[src/rtl/spi_master.sv]
// SPI master: one TX write launches a full-duplex LSB-first frame of DATA_W bits.
// Completion sets ready, latches the received word and pulses interrupt for one clk.
module spi_master #(
  parameter int DATA_W  = 32,
  parameter int ADDR_W  = 2,
  parameter int DIV_W   = 8,
  parameter int DIV_RST = 4
) (
  input  logic              clk,
  input  logic              rst,
  output logic              sclk,
  output logic              ss,
  output logic              mosi,
  input  logic              miso,
  input  logic [DATA_W-1:0] data_in,
  output logic [DATA_W-1:0] data_out,
  input  logic [ADDR_W-1:0] address,
  input  logic              we,
  input  logic              sel,
  output logic              interrupt
);

  localparam int CNT_W = (DATA_W > 1) ? $clog2(DATA_W) : 1;
  localparam logic [CNT_W-1:0] LAST_BIT = CNT_W'(DATA_W - 1);

  localparam logic [2:0] IDLE  = 3'd0;
  localparam logic [2:0] SETUP = 3'd1;
  localparam logic [2:0] HIGH  = 3'd2;
  localparam logic [2:0] LOW   = 3'd3;
  localparam logic [2:0] HOLD  = 3'd4;

  localparam logic [ADDR_W-1:0] ADDR_STATUS = ADDR_W'(0);
  localparam logic [ADDR_W-1:0] ADDR_TX     = ADDR_W'(1);
  localparam logic [ADDR_W-1:0] ADDR_RX     = ADDR_W'(2);
  localparam logic [ADDR_W-1:0] ADDR_DIV    = ADDR_W'(3);

  logic [2:0]        state;
  logic [DIV_W-1:0]  div;
  logic [DIV_W-1:0]  hlim;
  logic [DIV_W-1:0]  hcnt;
  logic [CNT_W-1:0]  bit_cnt;
  logic [DATA_W-1:0] tx_sr;
  logic [DATA_W-1:0] rx_sr;
  logic [DATA_W-1:0] rx_data;
  logic              ready;
  logic              busy;
  logic              wr_en;
  logic              rd_en;
  logic              tx_start;
  logic              expire;
  logic              sample;

  assign wr_en    = sel & we;
  assign rd_en    = sel & ~we;
  assign tx_start = wr_en && (address == ADDR_TX) && (state == IDLE);
  assign expire   = (hcnt == hlim);
  assign sample   = ((state == SETUP) || (state == LOW)) && expire;

  // Control path: FSM, wire outputs and CPU-visible status
  always_ff @(posedge clk or posedge rst) begin
    if (rst) begin
      state     <= IDLE;
      sclk      <= 1'b0;
      ss        <= 1'b1;
      mosi      <= 1'b0;
      interrupt <= 1'b0;
      ready     <= 1'b0;
      busy      <= 1'b0;
      div       <= DIV_W'(DIV_RST);
      rx_data   <= '0;
      bit_cnt   <= '0;
      hcnt      <= '0;
    end else begin
      interrupt <= 1'b0;
      if (wr_en && (address == ADDR_DIV)) div <= data_in[DIV_W-1:0];
      // A frame-end set below overrides this clear when both land together
      if (rd_en && (address == ADDR_RX)) ready <= 1'b0;
      if (state != IDLE) hcnt <= expire ? '0 : hcnt + 1'b1;
      case (state)
        IDLE: begin
          if (tx_start) begin
            ss      <= 1'b0;
            mosi    <= data_in[0];
            busy    <= 1'b1;
            bit_cnt <= '0;
            hcnt    <= '0;
            state   <= SETUP;
          end
        end
        SETUP, LOW: begin
          if (expire) begin
            sclk  <= 1'b1;
            state <= HIGH;
          end
        end
        HIGH: begin
          if (expire) begin
            sclk <= 1'b0;
            if (bit_cnt == LAST_BIT) begin
              state <= HOLD;
            end else begin
              mosi    <= tx_sr[1];
              bit_cnt <= bit_cnt + 1'b1;
              state   <= LOW;
            end
          end
        end
        HOLD: begin
          if (expire) begin
            ss        <= 1'b1;
            mosi      <= 1'b0;
            busy      <= 1'b0;
            ready     <= 1'b1;
            rx_data   <= rx_sr;
            interrupt <= 1'b1;
            state     <= IDLE;
          end
        end
        default: state <= IDLE;
      endcase
    end
  end

  // Data path: shift registers and the per-frame divider snapshot
  always_ff @(posedge clk) begin
    if (tx_start) begin
      tx_sr <= data_in;
      hlim  <= div;
    end else if ((state == HIGH) && expire) begin
      tx_sr <= tx_sr >> 1;
    end
    if (sample) rx_sr <= {miso, rx_sr[DATA_W-1:1]};
  end

  always_comb begin
    data_out = '0;
    case (address)
      ADDR_STATUS: data_out[1:0]       = {busy, ready};
      ADDR_RX:     data_out            = rx_data;
      ADDR_DIV:    data_out[DIV_W-1:0] = div;
      default:     data_out            = '0;
    endcase
  end

endmodule

[config.mk]
export PLATFORM = ihp-sg13g2
export DESIGN_NAME = spi_master
export DESIGN_NICKNAME = d
export VERILOG_FILES = /design/src/rtl/spi_master.sv
export SDC_FILE = /design/constraint.sdc
export NUM_CORES = 1
export LEC_CHECK = 0
export BUFFER_PORTS_ARGS = -buffer_cell sg13g2_buf_4
export CORE_MARGIN = 20
export CORE_UTILIZATION = 58
export DETAILED_ROUTE_END_ITERATION = 6
export GPL_TIMING_DRIVEN = 1
export MAX_ROUTING_LAYER = Metal4
export PLACE_DENSITY = 0.91
export SYNTH_ARGS = -nofsm -noshare
export SYNTH_HDL_FRONTEND = slang
export SYNTH_SLANG_ARGS = --single-unit
[constraint.sdc]
create_clock -name clk -period 2.3 [get_ports clk]
set_clock_uncertainty 0.2 [all_clocks]
set_input_delay 0.115 -clock clk [delete_from_list [all_inputs] [get_ports clk]]
set_output_delay 0.115 -clock clk [all_outputs]
set_load 0.05 [all_outputs]
# Word-level counts from Yosys, hierarchy flattened
# Index checks and enable logic that the tools add are counted.
# W data, S select, Z words.
# word_totals
register_bits	134
input_bits	39
out_inout_bits	36
wordCells	90
# op_classes
addsub	2
eq_ne	14
n_mux	35
bitwise	3
reduce_logical	22
# ops
cell	count
$mux W32	2
$mux W8	4
$mux W24	1
$mux W3	5
$mux W5	3
$mux W1	12
$pmux W3 S4	1
$pmux W6 S2	1
$ne A2 B2 Y1 const B	5
$pmux W5 S2	1
$add A8 B1 Y8 const B	1
$eq A8 B8 Y1	1
$reduce_and A4 Y1	2
$reduce_bool A2 Y1	4
$eq A3 B2 Y1 const B	2
$logic_and A1 B1 Y1	6
$pmux W1 S2	3
$pmux W2 S3	1
$reduce_and A3 Y1	2
$reduce_bool A3 Y1	2
$add A5 B1 Y5 const B	1
$eq A5 B5 Y1 const B	1
$reduce_and A5 Y1	1
$eq A2 B2 Y1 const B	2
other kinds (11)	12

# Longest topological paths before layout
# Gate-level depths: netlist (run 1).
# depth
depth_word	6
ltp_mapped	10
mapped_depth_nobuf	5

# Worst setup path before layout (run 1)
# Ideal clock, no wire load.
# synth_path
path_type	reg-to-reg
startpoint	register hcnt[0]
endpoint	register tx_sr[10]
setup_ns	0.122
arrival_ns	1.215
required_time_ns	1.978
path_slack_ns	0.763
path_stages_with_launch	10
path_buffers	4
synth_period_minus_slack_ns	1.537
cell_sequence	dfrbpq_1 -> buf_16 -> xnor2_1 -> nand4_1 -> buf_4 -> nor3_1 -> buf_4 -> buf_8 -> mux2_1 -> mux2_1
# synth_between
elab_chain_cells	3
# synth_lines
element	line_no	rtl
start, declared	40	logic [DIV_W-1:0] hcnt;
start signal, assigned	78	if (state != IDLE) hcnt <= expire ? '0 : hcnt + 1'b1;
$eq A8 B8 Y1	56	assign expire = (hcnt == hlim);
$logic_and A1 B1 Y1	129	end else if ((state == HIGH) && expire) begin
$reduce_bool A2 Y1 (no source line)	--	
end signal, assigned	127	tx_sr <= data_in;
end signal, assigned	130	tx_sr <= tx_sr >> 1;
end, declared	42	logic [DATA_W-1:0] tx_sr;
# No other way between the ends.
# A chain may end at the register's enable or synchronous reset.

# Worst setup path in the final report (run 1)
# layout_path
startpoint	register hcnt[0]
endpoint	register tx_sr[12]
# Same word-level chain as after synthesis.

==> results of run 1 <==
power breakdown:
group	internal, W	switching, W	total, W
clock network	0.00206	0.000850	0.00291
logic	0.0000996	0.0000924	0.000192
registers	0.00314	0.0000184	0.00316
total	0.00531	0.000961	0.00627
worst min-delay path, stage by stage, from the launching register on:
cell and delay, ns:
dfrbpq_1 0.17, nand2_1 0.04, o21ai_1 0.05
flip-flops by register name, summed over array words and instances (netlist names), 3 cells and up:
| register | flops |
|---|---|
| rx_sr | 32 |
| state | 3 |
| tx_sr | 31 |
| rx_data | 32 |
| div | 8 |
| bit_cnt | 5 |
| hlim | 8 |
| hcnt | 8 |
cell families after synthesis:
family          synth area share
mux                       0.2261
flops                     0.5734
other cells            0.0006387
xor+xnor                 0.01405
compound gates           0.04311
buf+inv                  0.05828
simple gates             0.08446
area by class of cell:
| type | count | area, µm² | share of cell area |
|---|---|---|---|
| Timing Repair Buffer | 154 | 2005 | 0.1354 |
| Sequential cell | 133 | 6516 | 0.4399 |
| Clock inverter | 5 | 27.22 | 0.001838 |
| Clock buffer | 49 | 1504 | 0.1016 |
| Multi-Input combinational cell | 305 | 4179 | 0.2821 |
| Tie cell | 71 | 515.3 | 0.03479 |
| Inverter | 12 | 65.32 | 0.004410 |
stage by stage:
stage	setup WS [ns]	hold WS, ns
after floorplan	0.6896	-0.003633
after global placement	0.4217	0.07951
after detailed placement	0.3482	0.08388
after CTS	0.2230	0.07210
after global routing	0.04807	0.06151
final	0.1189	0.08940
routing by layer:
layer   share of wire  global-route usage  up-vias
Metal1              -                   -     2226
Metal2           0.58              0.2470     2002
Metal3           0.39              0.1251      112
Metal4          0.037            0.003532        0
Metal5              0                   -        -
cells in the final DEF, fill, tap and decap left out, types with 2 or more instances in the layout:
cell type / synthesis / routed
xnor2_1: 9 / 9
dfrbpq_1: 133 / 133
a21o_1: 6 / 6
inv_1: 12 / 17
nand3_1: 8 / 8
a21oi_1: 18 / 18
nor2b_1: 3 / 3
o21ai_1: 20 / 20
nand2b_1: 10 / 10
tiehi: 1 / 71
nand4_1: 7 / 7
xor2_1: 2 / 2
buf_1: 13 / 39
nor2_1: 8 / 8
and2_1: 29 / 29
and4_1: 2 / 2
buf_2: 4 / 3
nor4_1: 4 / 4
buf_4: 5 / 74
nand2_1: 16 / 16
dlygate4sd3_1: 0 / 38
nand3b_1: 3 / 3
or2_1: 2 / 2
mux2_1: 135 / 135
buf_16: 4 / 16
mux2_2: 6 / 6
a221oi_1: 4 / 4
buf_8: 9 / 33
nor3_1: 7 / 7
final timing paths:
check                           from     endpoint  cells past startpoint
min                        tx_sr[31]    tx_sr[31]                      2
max in group asynchronous        rst       div[2]                      6
min in group asynchronous        rst  rx_data[30]                      3
min reg2reg                tx_sr[31]    tx_sr[31]                      2
max                          hcnt[0]    tx_sr[12]                      7
max reg2reg                  hcnt[0]    tx_sr[12]                      7
what timing repair did:
action	in CTS	in global routing
gates resized for setup	0	0
hold buffers	38	0
hold endpoints to repair	46	0
==> summary.txt, run 1 <==
Post-DP HPWL: 13710 µm
Filler cells: 640
Critical-path top delay cell: nand4_1
outcome: finished, violations left
CORE AREA: 0.01901 mm²
crit path buf inv count: 2
Die Y: 180.0 µm
fin cells: 729
DR pass1 iterations: 4
area post-placement: 0.01266 mm²
max-fanout violation count: 1
CP Capture Type: flip-flop
CTS tree: built
Worst Max-Slew Pin Slew: 0.4754 ns
Worst path top cell family by delay: simple AND/OR/NAND/NOR gates
TritonCTS buffer count: 49
YS warnings: 1
Mapped Area: 0.01136 mm²
max-cap check violation count: 0
fin util: 0.7792
maximum fanout along the worst path: 8
Worst-path clk slew: 0.03 ns
Pwr Density: 423.2 mW/mm²
Metal2 Wirelength: 11980 µm
Slew headroom: 0.8104
gr usage total: 0.1252
most frequent cell after synthesis: mux2_1
f_max: 458.5 MHz
# nets final: 765
Port Buffer Count: 74
leading area contributor after synthesis: dfrbpq_1
GPL Wtd Cong: 0.6348
CTS Sinks: 133
first-pass GRT wire length: 32960 µm
r2r setup slk: 0.12 ns
Vias: 4340
Yosys cell types: 34
Max Root-Sink Buffers: 3
Post-Layout Inst Area: 0.01481 mm²
RSZ-0062 raised after global routing: no
Synth Instances: 486
TAP cells: 0
DRC: 0
Tot Pwr: 0.006268 W
share of post-route cells with drive strength above 1: 0.1838
die span in x: 180.0 µm
Final Cycle Share: 0.9483
vias per inst: 5.953
final-report hold violation count: 0
min Tclk post-route: 2.181 ns
Metal3 WL post-DR: 8048 µm
CP arrival: 2.23 ns
Top Ports: 75
number of global-route vias before repair: 4745
leak pwr: 410.5 nW
antenna cell count: 0
Root Buffer: buf_8
Synth top area share: 0.5734
GRT overflow: 0
area delta synth->final: 30.34%
Placed Cells: 637
Post-synth top cells: mux2_1 (135), dfrbpq_1 (133), and2_1 (29)
DIE AREA: 0.03239 mm²
drt wl/cell: 28.52 µm
Metal4 wire len: 760 µm
CP required: 2.35 ns
cells along the critical path: xnor2_1 -> nand4_1 -> nor3_1 -> buf_2 -> buf_1 -> mux2_1 -> mux2_1
top post-synthesis cells by area: dfrbpq_1 (57%), mux2_1 (22%), and2_1 (2.3%)
Max VDD drop: 6067 µV
starting density of the core: 0.5978
#FFs+latches synth: 133
min-delay worst type: reg -> reg
# rows: 36
failing checks: max-fanout violations
# Post-CTS Setup Buffers: 0
worst skew pair latency: 0.37 ns
DRT iter0 DRCs: 209
final slew viol count: 0
initial antenna violation count: 0
CP most frequent cell: mux2_1
Routed WL: 20790 µm
critical path class: reg -> reg
synthesized area per cell: 23.38 µm²
largest net degree at the start of global routing: 17
sequential area share after synthesis: 0.5734
crit-path max cell delay: 0.34 ns
Setup Viol. Count Final: 0
htree depth: 5
startpoint types: flip-flop
Antenna Violating Nets Remaining: 0
ys flop type: dfrbpq_1
final setup TNS: 0 ns
No activity file was read; power rests on OpenSTA's default activity.
==> run 2: changes to the inputs <==
REMOVE_ABC_BUFFERS = 1   (was unset)
==> run 2 against run 1 <==
Against the previous run: critical path depth is 1 higher; largest cell class unchanged; critical endpoint is now tx_sr[25]; via count is 6.6% higher; the run still ends with max-fanout violations unresolved; global-route usage is 1.7 points higher; non-clock buffer count is 6 higher; die area stayed put.
==> summary.txt, run 2 (synthesis gave the netlist of run 1 again) <==
leak pwr: 414.3 nW (was 410.5 nW)
starting density of the core: 0.5978 (unchanged)
min Tclk post-route: 2.094 ns (was 2.181 ns)
DRC: 0 (unchanged)
largest net degree at the start of global routing: 17 (unchanged)
Max Root-Sink Buffers: 3 (unchanged)
Setup Viol. Count Final: 0 (unchanged)
drt wl/cell: 32.65 µm (was 28.52 µm)
CTS resizes: 0 (unchanged)
initial antenna violation count: 0 (unchanged)
htree depth: 5 (unchanged)
Vias: 4625 (was 4340)
Die Y: 180.0 µm (unchanged)
Post-Layout Inst Area: 0.01491 mm² (was 0.01481 mm²)
die span in x: 180.0 µm (unchanged)
Final Cycle Share: 0.9103 (was 0.9483)
most frequent cells in the layout: mux2_1 (135), dfrbpq_1 (133), buf_4 (75) (was mux2_1 (135), dfrbpq_1 (133), buf_4 (74))
CTS Sinks: 133 (unchanged)
DR pass1 iterations: 5 (was 4)
share of post-route cells with drive strength above 1: 0.1891 (was 0.1838)
TritonCTS buffer count: 49 (unchanged)
CORE AREA: 0.01901 mm² (unchanged)
area delta synth->final: 31.18% (was 30.34%)
GPL Wtd Cong: 0.6263 (was 0.6348)
maximum fanout along the worst path: 7 (was 8)
Post-DP HPWL: 14200 µm (was 13710 µm)
CTS tree: built (unchanged)
Port Buffer Count: 74 (unchanged)
Worst Max-Slew Pin Slew: 0.4213 ns (was 0.4754 ns)
CP arrival: 2.14 ns (was 2.23 ns)
first-pass GRT wire length: 36450 µm (was 32960 µm)
# rows: 36 (unchanged)
Max VDD drop: 8122 µV (was 6067 µV)
startpoint types: flip-flop (unchanged)
# nets final: 771 (was 765)
max-fanout violation count: 1 (unchanged)
final-report hold violation count: 0 (unchanged)
DIE AREA: 0.03239 mm² (unchanged)
commonest non-fill, non-tap cell in the layout: mux2_1 (unchanged)
Root Buffer: buf_8 (unchanged)
Setup Slack @ Placement: 0.3014 ns (was 0.3482 ns)
Antenna Violating Nets Remaining: 0 (unchanged)
failing checks: max-fanout violations (unchanged)
outcome: finished, violations left (unchanged)
RSZ-0062 raised after global routing: no (unchanged)
CP required: 2.34 ns (was 2.35 ns)
FF-to-FF path depth: 8 (was 7)
largest registers: rx_data (32), rx_sr (32), tx_sr (31) (unchanged)
cells along the critical path: xnor2_1 -> nand4_1 -> buf_1 -> nor3_1 -> buf_1 -> buf_1 -> mux2_1 -> mux2_1 (was xnor2_1 -> nand4_1 -> nor3_1 -> buf_2 -> buf_1 -> mux2_1 -> mux2_1)
min-delay worst type: in -> reg (was reg -> reg)
GRT overflow: 0 (unchanged)
crit path buf inv count: 3 (was 2)
final slew viol count: 0 (unchanged)
worst skew pair latency: 0.37 ns (about the same)
Placed Cells: 640 (was 637)
Worst path top cell family by delay: buffers and inverters (was simple AND/OR/NAND/NOR gates)
Worst-path clk slew: 0.03 ns (about the same)
Routed WL: 24000 µm (was 20790 µm)
f_max: 477.6 MHz (was 458.5 MHz)
number of global-route vias before repair: 4829 (was 4745)
cell count along the critical path: 8 (was 7)
fin cells: 735 (was 729)
CP most frequent cell: buf_1 (was mux2_1)
Top Ports: 75 (unchanged)
Tot Pwr: 0.006339 W (was 0.006268 W)
max-cap check violation count: 0 (unchanged)
Pwr Density: 425.2 mW/mm² (was 423.2 mW/mm²)
Critical-path top delay cell: dfrbpq_1 (was nand4_1)
area post-placement: 0.01272 mm² (was 0.01266 mm²)
vias per inst: 6.293 (was 5.953)
crit-path max cell delay: 0.25 ns (was 0.34 ns)
gr usage total: 0.1426 (was 0.1252)
CP Capture Type: flip-flop (unchanged)
antenna cell count: 0 (unchanged)
TAP cells: 0 (unchanged)
final setup margin: 0.2064 ns (was 0.1189 ns)
Hold Path Depth: 4 (was 2)
critical path class: reg -> reg (unchanged)
Slew headroom: 0.8320 (was 0.8104)
DRT iter0 DRCs: 305 (was 209)
==> run 2: cell count changes in the layout (fill, tap and decap cells not counted) <==
cell           delta
buf_2             +2
buf_4             +1
buf_8             +2
dlygate4sd3_1     +1
==> run 2: area by class of cell <==
class | instances | area, µm²
Sequential cell | 133 | 6516
Multi-Input combinational cell | 305 | 4179
Fill cell | 602 | 4101
Timing Repair Buffer | 160 | 2101
Clock buffer | 49 | 1504
Tie cell | 71 | 515.3
Inverter | 12 | 65.32
Clock inverter | 5 | 27.22
==> run 2: metrics by stage <==
step	TNS (ns)	hold slack [ns]	util
5_1_grt	0	0.04893	0.7843
6_report	0	0.04859	0.7843
4_1_cts	0	0.01355	0.7831
2_1_floorplan	-26.59	-0.003633	-
3_3_place_gp	0	0.08111	0.6691
3_5_place_dp	0	0.08873	0.6691
==> run 2: metal layers <==
metal   GRT usage  up-vias  wire length (µm)
Metal5          -        -                 0
Metal4    0.01243        0              1888
Metal3     0.1291      235              8349
Metal2     0.2903     2157             13760
Metal1          -     2233                 -
==> run 2: repair_timing <==
item	in CTS	in global routing
setup buffers	0	2
hold buffers	39	0
endpoints found under the setup margin	0	5
hold endpoints to repair	46	0
==> run 2: path summary, 6_finish.rpt <==
check                      startpoint          to  slack (ns)
setup / recovery              hcnt[2]   tx_sr[25]        0.21
hold / removal                     we          ss        0.05
setup reg to reg              hcnt[2]   tx_sr[25]        0.21
hold reg to reg            bit_cnt[4]  bit_cnt[4]        0.11
max in group asynchronous         rst     hcnt[6]        1.03
min in group asynchronous         rst  rx_data[0]        0.26
==> run 2: report_power, final <==
group	switching (W)	total [W]	internal (W)
logic	0.000100	0.000201	0.000100
registers	0.0000211	0.00316	0.00314
clock network	0.000908	0.00297	0.00207
==> run 2: worst min-delay path: cells and delay by family <==
kind | cells | cell delay [ns]
and+or+nand+nor | 2 | 0.31
AOI/OAI and AO/OA | 1 | 0.09
buffers and inverters | 1 | 0.06
==> run 3: changes to the inputs <==
CORE_MARGIN = 25   (was 20)
PLACE_DENSITY = 0.86   (was 0.91)
SETUP_SLACK_MARGIN = 0.1   (was unset)
==> run 3 against run 2 <==
Against the previous run: largest power group unchanged; wire length shrank 7.4%; the flow still finishes with violations (max-fanout violations); utilization decreased by 0.26 points; count of clock-buffer cells in the layout stayed put; cell count shrank 0.95%.
==> summary.txt, run 3 (synthesis gave the netlist of run 1 again) <==
Final Cycle Share: 0.9046 (was 0.9103)
first-pass GRT wire length: 35170 µm (was 36450 µm)
CP arrival: 2.12 ns (was 2.14 ns)
Routed WL: 22210 µm (was 24000 µm)
CTS tree: built (unchanged)
Metal3 WL post-DR: 8237 µm (was 8349 µm)
min Tclk post-route: 2.080 ns (was 2.094 ns)
DRC: 0 (unchanged)
crit-path max cell delay: 0.32 ns (was 0.25 ns)
gr usage total: 0.1180 (was 0.1426)
GRT overflow: 0 (unchanged)
RR Endpoint: rx_data[8] (was tx_sr[25])
final slew viol count: 0 (unchanged)
Antenna Violating Nets Remaining: 0 (unchanged)
failing checks: max-fanout violations (unchanged)
area delta synth->final: 30.30% (was 31.18%)
area post-placement: 0.01266 mm² (was 0.01272 mm²)
f_max: 480.7 MHz (was 477.6 MHz)
Max VDD drop: 5914 µV (was 8122 µV)
Worst path top cell family by delay: simple AND/OR/NAND/NOR gates (was buffers and inverters)
Worst Hold Endpoint: hcnt[6] (was ss)
CP required: 2.34 ns (about the same)
commonest non-fill, non-tap cell in the layout: mux2_1 (unchanged)
Post-DP HPWL: 14660 µm (was 14200 µm)
crit path buf inv count: 1 (was 3)
die span in x: 190.0 µm (was 180.0 µm)
DR pass1 iterations: 4 (was 5)
# Post-CTS Setup Buffers: 0 (unchanged)
TritonCTS buffer count: 49 (unchanged)
Post-Layout Inst Area: 0.01481 mm² (was 0.01491 mm²)
r2r setup slk: 0.22 ns (was 0.21 ns)
vias per inst: 6.059 (was 6.293)
worst skew pair latency: 0.36 ns (was 0.37 ns)
# rows: 36 (unchanged)
Top Ports: 75 (unchanged)
antenna cell count: 0 (unchanged)
Setup Viol. Count Final: 0 (unchanged)
Metal2 Wirelength: 12690 µm (was 13760 µm)
TAP cells: 0 (unchanged)
initial antenna violation count: 0 (unchanged)
DRT iter0 DRCs: 314 (was 305)
maximum fanout along the worst path: 8 (was 7)
htree depth: 5 (unchanged)
Die Y: 190.0 µm (was 180.0 µm)
cells along the critical path: xnor2_1 -> nand4_1 -> nor2_2 -> and3_2 -> buf_1 -> mux2_1 (was xnor2_1 -> nand4_1 -> buf_1 -> nor3_1 -> buf_1 -> buf_1 -> mux2_1 -> mux2_1)
final setup margin: 0.2195 ns (was 0.2064 ns)
CORE AREA: 0.01894 mm² (was 0.01901 mm²)
share of post-route cells with drive strength above 1: 0.1882 (was 0.1891)
worst hold start: we (unchanged)
Pwr Density: 423.5 mW/mm² (was 425.2 mW/mm²)
final-report hold violation count: 0 (unchanged)
fin util: 0.7817 (was 0.7843)
max-fanout violation count: 1 (unchanged)
DIE AREA: 0.03609 mm² (was 0.03239 mm²)
most frequent cells in the layout: mux2_1 (135), dfrbpq_1 (133), buf_4 (74) (was mux2_1 (135), dfrbpq_1 (133), buf_4 (75))
Worst-path clk slew: 0.03 ns (about the same)
Placed Cells: 636 (was 640)
startpoint types: flip-flop (unchanged)
critical path class: reg -> reg (unchanged)
Worst Hold Margin: 0.07495 ns (was 0.04859 ns)
RSZ-0062 raised after global routing: no (unchanged)
min-delay worst type: in -> reg (unchanged)
FF-to-FF path depth: 6 (was 8)
outcome: finished, violations left (unchanged)
Critical-path top delay cell: nand4_1 (was dfrbpq_1)
starting density of the core: 0.5999 (was 0.5978)
# nets final: 764 (was 771)
Slew headroom: 0.8185 (was 0.8320)
leak pwr: 408.7 nW (was 414.3 nW)
max-cap check violation count: 0 (unchanged)
Hold Path Depth: 5 (was 4)
Setup Slack @ Placement: 0.2776 ns (was 0.3014 ns)
R2R Path Start: hcnt[2] (unchanged)
Port Buffer Count: 74 (unchanged)
Max Root-Sink Buffers: 3 (unchanged)
Vias: 4411 (was 4625)
Worst Max-Slew Pin Slew: 0.4550 ns (was 0.4213 ns)
CP Capture Type: flip-flop (unchanged)
largest registers: rx_data (32), rx_sr (32), tx_sr (31) (unchanged)
number of global-route vias before repair: 4839 (was 4829)
CTS Sinks: 133 (unchanged)
drt wl/cell: 30.51 µm (was 32.65 µm)
fin cells: 728 (was 735)
GPL Wtd Cong: 0.6045 (was 0.6263)
Metal4 wire len: 1287 µm (was 1888 µm)
Root Buffer: buf_8 (unchanged)
largest net degree at the start of global routing: 17 (unchanged)
-- run 3: changes by cell type in the layout (fill, tap and decap cells not counted), sizes merged --
| cell | before | now |
|---|---|---|
| dlygate4sd3 | 39 | 38 |
| buf | 170 | 164 |
-- run 3: worst max path at each step --
stage	start	end	slack, ns	cells past startpoint
after CTS	hcnt[0]	rx_data[8]	0.24	6
after floorplan	hcnt[2]	tx_sr[10]	-0.75	5
after global routing	hcnt[2]	rx_data[7]	0.13	6
after global placement	hcnt[2]	rx_data[7]	0.41	6
after detailed placement	hcnt[0]	rx_data[3]	0.28	6
final	hcnt[2]	rx_data[8]	0.22	6
-- run 3: power by group --
| part | internal, W | switching (W) |
|---|---|---|
| registers | 0.00314 | 0.0000190 |
| logic | 0.000102 | 0.0000935 |
| clock network | 0.00206 | 0.000849 |
-- run 3: layout make-up --
class	count	area, µm²
Sequential cell	133	6516
Multi-Input combinational cell	305	4179
Fill cell	643	4135
Timing Repair Buffer	153	2001
Clock buffer	49	1504
Tie cell	71	515.3
Inverter	12	65.32
Clock inverter	5	27.22
-- run 3: metrics by stage --
stage	power [W]	TNS (ns)
floorplan	0.003251	-26.59
global route	0.006418	0
CTS	0.006267	0
finish	0.006271	0
global placement	0.003324	0
detailed placement	0.003328	0
-- run 3: timing repair --
action                     in CTS  in global routing
hold buffers                   38                  0
gates resized for setup         0                  1
setup endpoints to repair       0                 13
hold endpoints to repair       49                  0
-- run 3: worst register-to-register path, stage delays in order (launching register included) --
cell and delay, ns:
dfrbpq_1 0.26, xnor2_1 0.14, nand4_1 0.32, nor2_2 0.27
and3_2 0.30, buf_1 0.25, mux2_1 0.22
-- run 3: layer usage --
metal | share of wire | vias to the layer above | GRT usage
Metal5 | 0 | - | -
Metal3 | 0.37 | 149 | 0.1132
Metal4 | 0.058 | 0 | 0.009968
Metal1 | - | 2236 | -
Metal2 | 0.57 | 2026 | 0.2322
